--- config.mk ---
export PLATFORM = asap7
export DESIGN_NAME = aidc_lite_comp_sched
export DESIGN_NICKNAME = d
export VERILOG_FILES = /design/src/rtl/aidc_lite_sched_pkg.sv /design/src/rtl/aidc_lite_rr_arb.sv /design/src/rtl/aidc_lite_comp_sched.sv
export SDC_FILE = /design/constraint.sdc
export NUM_CORES = 2
export LEC_CHECK = 0
export BUFFER_PORTS_ARGS = -buffer_cell BUFx2_ASAP7_75t_R
export CAP_MARGIN = 5
export CORE_UTILIZATION = 36
export CORNER = TC
export CTS_CLUSTER_DIAMETER = 25
export DETAILED_ROUTE_END_ITERATION = 8
export GPL_TIMING_DRIVEN = 0
export HOLD_SLACK_MARGIN = 12.0
export PLACE_DENSITY_LB_ADDON = 0.3
export SYNTH_ARGS = -nofsm -noshare
export SYNTH_HDL_FRONTEND = slang
export SYNTH_SLANG_ARGS = --single-unit
--- constraint.sdc ---
# times in ps, capacitances in fF
create_clock -name clk -period 720 [get_ports clk]
set_input_delay 0 -clock clk [delete_from_list [all_inputs] [get_ports clk]]
set_output_delay 0 -clock clk [all_outputs]
set_load 0.5 [all_outputs]
--- src/rtl/aidc_lite_sched_pkg.sv ---
// Shared types and constants for the AIDC-Lite compression job sequencer.
package aidc_lite_sched_pkg;

    localparam int DEF_BLK_BYTES = 128;
    localparam int CMD_CH_W      = 8;

    typedef enum logic [1:0] {
        IDLE  = 2'd0,
        RUN   = 2'd1,
        DRAIN = 2'd2,
        DONE  = 2'd3
    } ch_state_e;

    typedef struct packed {
        logic [31:0]         src;
        logic [31:0]         dst;
        logic                mode;
        logic [CMD_CH_W-1:0] ch;
        logic                last;
    } blk_cmd_t;

endpackage

--- src/rtl/aidc_lite_rr_arb.sv ---
// Round-robin arbiter: search starts at the pointer, pointer moves past the winner.
module aidc_lite_rr_arb #(
    parameter  int N  = 4,
    localparam int IW = (N > 1) ? $clog2(N) : 1
) (
    input  logic          clk,
    input  logic          rst,
    input  logic [N-1:0]  req,
    input  logic          advance,
    output logic          grant_valid,
    output logic [N-1:0]  grant_oh,
    output logic [IW-1:0] grant_idx
);

    logic [IW-1:0] ptr;

    // Pick the first requester at or after the pointer, wrapping around.
    always_comb begin
        grant_valid = 1'b0;
        grant_oh    = '0;
        grant_idx   = '0;
        for (int off = 0; off < N; off++) begin
            for (int j = 0; j < N; j++) begin
                if (!grant_valid && req[j] && (j == (int'(ptr) + off) % N)) begin
                    grant_valid = 1'b1;
                    grant_oh[j] = 1'b1;
                    grant_idx   = IW'(j);
                end
            end
        end
    end

    // Move the pointer one past the granted requester when the grant is taken.
    always_ff @(posedge clk) begin
        if (rst) begin
            ptr <= '0;
        end else if (advance && grant_valid) begin
            if (int'(grant_idx) == N - 1) begin
                ptr <= '0;
            end else begin
                ptr <= grant_idx + IW'(1);
            end
        end
    end

endmodule

--- src/rtl/aidc_lite_comp_sched.sv ---
// Multi-channel job sequencer: splits jobs into block commands, interleaves
// them round-robin onto one registered valid/ready port and tracks completions.
module aidc_lite_comp_sched
    import aidc_lite_sched_pkg::*;
#(
    parameter  int NUM_CH    = 4,
    parameter  int BLK_BYTES = DEF_BLK_BYTES,
    parameter  int LEN_W     = 25,
    parameter  int MAX_OUT   = 4,
    parameter  int SIZE_W    = 8,
    localparam int CH_W      = (NUM_CH > 1) ? $clog2(NUM_CH) : 1
) (
    input  logic                    clk,
    input  logic                    rst,
    input  logic [NUM_CH*32-1:0]    ch_src_addr_i,
    input  logic [NUM_CH*32-1:0]    ch_dst_addr_i,
    input  logic [NUM_CH*LEN_W-1:0] ch_len_i,
    input  logic [NUM_CH-1:0]       ch_mode_i,
    input  logic [NUM_CH-1:0]       ch_start_i,
    output logic [NUM_CH-1:0]       ch_busy_o,
    output logic [NUM_CH-1:0]       ch_done_o,
    output logic [NUM_CH*32-1:0]    ch_bytes_o,
    output logic                    blk_valid_o,
    input  logic                    blk_ready_i,
    output logic [31:0]             blk_src_addr_o,
    output logic [31:0]             blk_dst_addr_o,
    output logic                    blk_mode_o,
    output logic [CH_W-1:0]         blk_ch_o,
    output logic                    blk_last_o,
    input  logic                    cmp_valid_i,
    input  logic [CH_W-1:0]         cmp_ch_i,
    input  logic [SIZE_W-1:0]       cmp_size_i,
    output logic                    err_o
);

    localparam int          OUT_W    = $clog2(MAX_OUT) + 1;
    localparam logic [31:0] BLK_STEP = 32'(BLK_BYTES);
    localparam logic [31:0] OFS_MASK = 32'(BLK_BYTES - 1);

    ch_state_e          state      [NUM_CH];
    ch_state_e          state_next [NUM_CH];
    logic [31:0]        src_cur    [NUM_CH];
    logic [31:0]        dst_cur    [NUM_CH];
    logic [31:0]        bytes      [NUM_CH];
    logic [LEN_W-1:0]   remaining  [NUM_CH];
    logic [OUT_W-1:0]   outstanding[NUM_CH];
    logic [OUT_W-1:0]   out_next   [NUM_CH];
    logic               mode_q     [NUM_CH];

    logic [NUM_CH-1:0]  pending;
    logic [NUM_CH-1:0]  acc_hit;
    logic [NUM_CH-1:0]  cmp_hit;
    logic [NUM_CH-1:0]  req;
    logic               accept;
    logic               can_issue;
    logic               err_next;

    logic               grant_valid;
    logic [NUM_CH-1:0]  grant_oh;
    logic [CH_W-1:0]    grant_idx;

    blk_cmd_t           cmd_q;
    blk_cmd_t           next_cmd;

    assign accept    = blk_valid_o && blk_ready_i;
    assign can_issue = !blk_valid_o || blk_ready_i;

    // Per-channel view of the held command, acceptances, legal completions and outstanding updates.
    always_comb begin
        err_next = cmp_valid_i;
        for (int i = 0; i < NUM_CH; i++) begin
            pending[i]  = blk_valid_o && (cmd_q.ch == CMD_CH_W'(i));
            acc_hit[i]  = accept && pending[i];
            cmp_hit[i]  = cmp_valid_i && (int'(cmp_ch_i) == i) &&
                          (state[i] == RUN || state[i] == DRAIN) &&
                          (outstanding[i] != '0);
            out_next[i] = outstanding[i] + OUT_W'(acc_hit[i]) - OUT_W'(cmp_hit[i]);
            if (cmp_hit[i]) begin
                err_next = 1'b0;
            end
        end
    end

    // Eligibility counts the command sitting in the output register so MAX_OUT is never exceeded.
    always_comb begin
        for (int i = 0; i < NUM_CH; i++) begin
            req[i] = can_issue && (state[i] == RUN) &&
                     (remaining[i] > LEN_W'(pending[i])) &&
                     ((outstanding[i] + OUT_W'(pending[i])) < OUT_W'(MAX_OUT));
        end
    end

    aidc_lite_rr_arb #(
        .N (NUM_CH)
    ) u_arb (
        .clk         (clk),
        .rst         (rst),
        .req         (req),
        .advance     (can_issue),
        .grant_valid (grant_valid),
        .grant_oh    (grant_oh),
        .grant_idx   (grant_idx)
    );

    // Build the next command, skipping past the block being accepted from the same channel.
    always_comb begin
        next_cmd    = '0;
        next_cmd.ch = CMD_CH_W'(grant_idx);
        for (int i = 0; i < NUM_CH; i++) begin
            if (grant_oh[i]) begin
                next_cmd.src  = pending[i] ? src_cur[i] + BLK_STEP : src_cur[i];
                next_cmd.dst  = pending[i] ? dst_cur[i] + BLK_STEP : dst_cur[i];
                next_cmd.mode = mode_q[i];
                next_cmd.last = pending[i] ? (remaining[i] == LEN_W'(2))
                                           : (remaining[i] == LEN_W'(1));
            end
        end
    end

    // Output command register: loads a new grant whenever empty or being accepted, else holds.
    always_ff @(posedge clk) begin
        if (rst) begin
            blk_valid_o <= 1'b0;
            cmd_q       <= '0;
        end else if (can_issue) begin
            blk_valid_o <= grant_valid;
            cmd_q       <= grant_valid ? next_cmd : '0;
        end
    end

    // Channel state register.
    always_ff @(posedge clk) begin
        if (rst) begin
            for (int i = 0; i < NUM_CH; i++) begin
                state[i] <= IDLE;
            end
        end else begin
            for (int i = 0; i < NUM_CH; i++) begin
                state[i] <= state_next[i];
            end
        end
    end

    // Channel next-state logic and the busy/done status derived from the state.
    always_comb begin
        for (int i = 0; i < NUM_CH; i++) begin
            state_next[i] = state[i];
            case (state[i])
                IDLE, DONE: begin
                    if (ch_start_i[i]) begin
                        state_next[i] = RUN;
                    end
                end
                RUN: begin
                    if (acc_hit[i] && remaining[i] == LEN_W'(1)) begin
                        state_next[i] = DRAIN;
                    end else if (remaining[i] == '0) begin
                        state_next[i] = DONE;
                    end
                end
                DRAIN: begin
                    if (out_next[i] == '0) begin
                        state_next[i] = DONE;
                    end
                end
                default: state_next[i] = IDLE;
            endcase
            ch_busy_o[i]           = (state[i] == RUN) || (state[i] == DRAIN);
            ch_done_o[i]           = (state[i] == DONE);
            ch_bytes_o[i*32 +: 32] = bytes[i];
        end
    end

    // Channel datapath: job latch on start, cursor and counter updates on acceptance and completion.
    always_ff @(posedge clk) begin
        if (rst) begin
            for (int i = 0; i < NUM_CH; i++) begin
                src_cur[i]     <= '0;
                dst_cur[i]     <= '0;
                bytes[i]       <= '0;
                remaining[i]   <= '0;
                outstanding[i] <= '0;
                mode_q[i]      <= 1'b0;
            end
        end else begin
            for (int i = 0; i < NUM_CH; i++) begin
                if ((state[i] == IDLE || state[i] == DONE) && ch_start_i[i]) begin
                    src_cur[i]     <= ch_src_addr_i[i*32 +: 32] & ~OFS_MASK;
                    dst_cur[i]     <= ch_dst_addr_i[i*32 +: 32] & ~OFS_MASK;
                    remaining[i]   <= ch_len_i[i*LEN_W +: LEN_W];
                    mode_q[i]      <= ch_mode_i[i];
                    bytes[i]       <= '0;
                    outstanding[i] <= '0;
                end else begin
                    if (acc_hit[i]) begin
                        remaining[i] <= remaining[i] - LEN_W'(1);
                        src_cur[i]   <= src_cur[i] + BLK_STEP;
                        dst_cur[i]   <= dst_cur[i] + BLK_STEP;
                    end
                    if (cmp_hit[i]) begin
                        bytes[i] <= bytes[i] + 32'(cmp_size_i);
                    end
                    outstanding[i] <= out_next[i];
                end
            end
        end
    end

    // Illegal completion pulse, one cycle after the offending strobe.
    always_ff @(posedge clk) begin
        if (rst) begin
            err_o <= 1'b0;
        end else begin
            err_o <= err_next;
        end
    end

    assign blk_src_addr_o = cmd_q.src;
    assign blk_dst_addr_o = cmd_q.dst;
    assign blk_mode_o     = cmd_q.mode;
    assign blk_ch_o       = cmd_q.ch[CH_W-1:0];
    assign blk_last_o     = cmd_q.last;

endmodule

==> results.md <==
- Pre-CTS setup slack: -78.47 ps
- Clk pin slew, worst setup/hold paths: 21 ps
- Num Clock Sinks: 510
- Sw Ratio: a little under a third
- Overall Power: 2.502 mW
- Global-route wire length before repair: roughly 25000 um
- Area growth, synth to finish: 35.75%
- Hold WS: just over 10 ps
- Worst-Skew Late Latency: around 100 ps
- Tightest Pin Transition: around 130 ps
- Full die area: ~1500 um2
- Worst Path Max Fanout: 6
- Gpl congestion: around 0.65
- Unique cell type count in the Yosys netlist: between 40 and 50
- Critical Path AT: 787 ps
- Hold WC Path Type: input pin to flip-flop
- FF+latch count, synth: just over 500
- Tmin final: 698.4 ps
- HPWL after DPL: ~14000 um
- Antenna cell count: 0
- Pwr per Cell Area: ~3700 nW/um2
- Layout cell share with drive strength beyond 1: between 50% and 60%
- Die height: 38.98 um
- Die outline width: slightly below 40 um
- Initial DRC count: 1108
- Leakage: approximately 650 nW
- H-tree Lvls: 2
- Ranking of synthesized cells by area: DFFHQNx1 30%, AO21x1 7.8%, XOR2x2 5.6%
- M3 routed WL: between 8000 and 9000 um
- Top cell type's share of synthesized area: a little under a third
- WS Path Type: flip-flop to flip-flop
- Synthesis warning total: 1
- Status: finished, final reports clean
- GRT Total Usage: roughly 13%
- Final instance area: between 600 and 700 um2
- Net Sw Power: a little under 800 uW
- Register area share after synthesis: 30.21%
- Combinational Power Share: 31.9%
- CTS tree: done
- IO buf count: a little over 500
- Clock skew: roughly 11 ps
- Seq pwr share: between 30 and 40%
- Slew Viols, Final: 0
- Final Core Density: approximately half
- Root buffer cell: BUFx8
- Placed cell count: between 4000 and 5000
- Mean post-synth cell area: about 0.12 um2
- Max clock buf depth: 3
- Clock Power Share: around 28%
- Slew HR: around 60%
- Peak Freq: around 1400 MHz
- Drt pass-1 iters: 6
- I/O Pins: just under 600
- M2 wire length: approximately 6300 um
- CP Launch Type: flip-flop
- WP data required: roughly 800 ps
- Initial core utilization: ~36%
- Vias: 50000
- Total CTS buffers: 34
- Final WS setup: 21.58 ps
- Setup TNS: 0 ps
- DRC viols: 0
- Routed wl M4: approximately 2700 um
- Row cnt: around 140
- Post-synthesis async set-or-reset flop share: 0%
- Top_reg_cell synth: DFFHQNx1
- Final WL: between 15000 and 20000 um
- Final Hold Viols: 0
- Final setup viols: 0
- Nets: around 6600
- Routed WL per cell: roughly 2.9 um
- Vias in the first global route: 40860
- CP Capture Type: flip-flop
- Core ar.: about 1400 um2
- Number of nets still failing antenna checks after routing: 0
- Largest net degree at the start of global routing: 22
- Power Internal: ~1.7 mW
- Netlist Area Pre-Place: between 400 and 500 um2
- Via density: 7.650
- DP Area: 539.8 um2
- Mapped Cells: 4047
- Fillers: approximately 6800
- Max-cap violations: 0
- Yosys top cell by area: DFFHQNx1
- Total grt overflow: 0
- Max VDD drop: just under 3 mV
- Finished Layout Cells: 6536
- Final worst path period share: a little over nine tenths
worst paths after layout:
check / startpoint / to / slack [ps] / depth (start not counted)
max reg2reg: bytes[0][0] / bytes[0][31] / 22 / 21
max: bytes[0][0] / bytes[0][31] / 22 / 21
min: ch_src_addr_i[71] / src_cur[2][7] / 10 / 7
min reg2reg: bytes[0][31] / bytes[0][31] / 52 / 1
state kept, by name, indices dropped and copies added, names as in the netlist, 4 cells and up:
register	count
mode_q	4
src_cur	100
blk_src_addr_o	25
state	8
dst_cur	100
remaining	100
bytes	128
outstanding	12
blk_dst_addr_o	25
Yosys cell counts (115+ instances only):
| cell | count |
|---|---|
| INVx1 | 336 |
| OR3x1 | 293 |
| OA21x2 | 229 |
| BUFx2 | 304 |
| AO21x1 | 439 |
| NAND2x1 | 115 |
| AND2x2 | 256 |
| DFFHQNx1 | 510 |
| AND3x1 | 280 |
| XNOR2x2 | 144 |
| XOR2x2 | 171 |
| OAI21x1 | 189 |
worst max-delay path, stage by stage (launching register included):
cell,delay (ps)
DFFHQNx1,57
INVx2,16
AND2x4,21
FAx1,17
INVx1,21
FAx1,20
INVx1,22
MAJx2,28
MAJx2,25
MAJx2,23
MAJx2,25
FAx1,29
OR4x2,56
OR5x1,50
OR4x1,42
BUFx6f,21
OR4x1,42
OR4x1,44
OR3x2,45
OR3x1,34
OR3x1,34
OAI21x1,9
power groups by stage:
stage          logic (mW)  registers (mW)  clock network [mW]
6_report            0.798           0.999               0.705
2_1_floorplan       0.453            1.01                   0
4_1_cts             0.718           0.999               0.703
3_3_place_gp        0.600            1.02                   0
3_5_place_dp        0.601            1.02                   0
5_1_grt             0.820            1.00               0.728
layout make-up:
cell class / instances / area (um2) / share of cell area [%]
clock inverter: 9 / 1.473 / 0.2203
buffer: 306 / 22.45 / 3.360
tap: 341 / 9.944 / 1.488
timing repair buffer: 2077 / 151.6 / 22.69
inverter: 337 / 14.77 / 2.210
multi-input combinational: 2893 / 306.5 / 45.86
clock buffer: 49 / 12.28 / 1.837
tie: 14 / 0.6124 / 0.09162
sequential: 510 / 148.7 / 22.25
timing repair:
item,in CTS,in global routing
pin swaps,5,14
resized for setup,1,3
hold buffers,996,560
setup buffers,3,11
setup endpoints to repair,4,1
hold endpoints to repair,369,275
metal layers:
layer / vias to the layer above / global-route usage [%]
M7: - / 0
M6: 2 / 0
M5: 20 / 3.648
M4: 625 / 6.233
M3: 3995 / 26.65
M2: 27010 / 29.46
M1: 18350 / -
layout by cell type, fill, tap and decap left out, types with 144 or more instances in the layout:
master and n:
OA21x2 229, INVx1 335, OR3x1 292, AND3x1 280, XOR2x2 171, DFFHQNx1 510, XNOR2x2 144, AND2x2 255
AO21x1 439, BUFx2 2371, OAI21x1 189
kinds of logic after synthesis:
| family | share of synthesized area [%] |
|---|---|
| buf+inv | 7.546 |
| flops | 30.21 |
| xor+xnor | 10.26 |
| compound gates | 25.86 |
| simple gates | 24.85 |
| other cells | 0.008884 |
| fa+ha+maj | 1.262 |
Power figures use the tool's default switching activity.
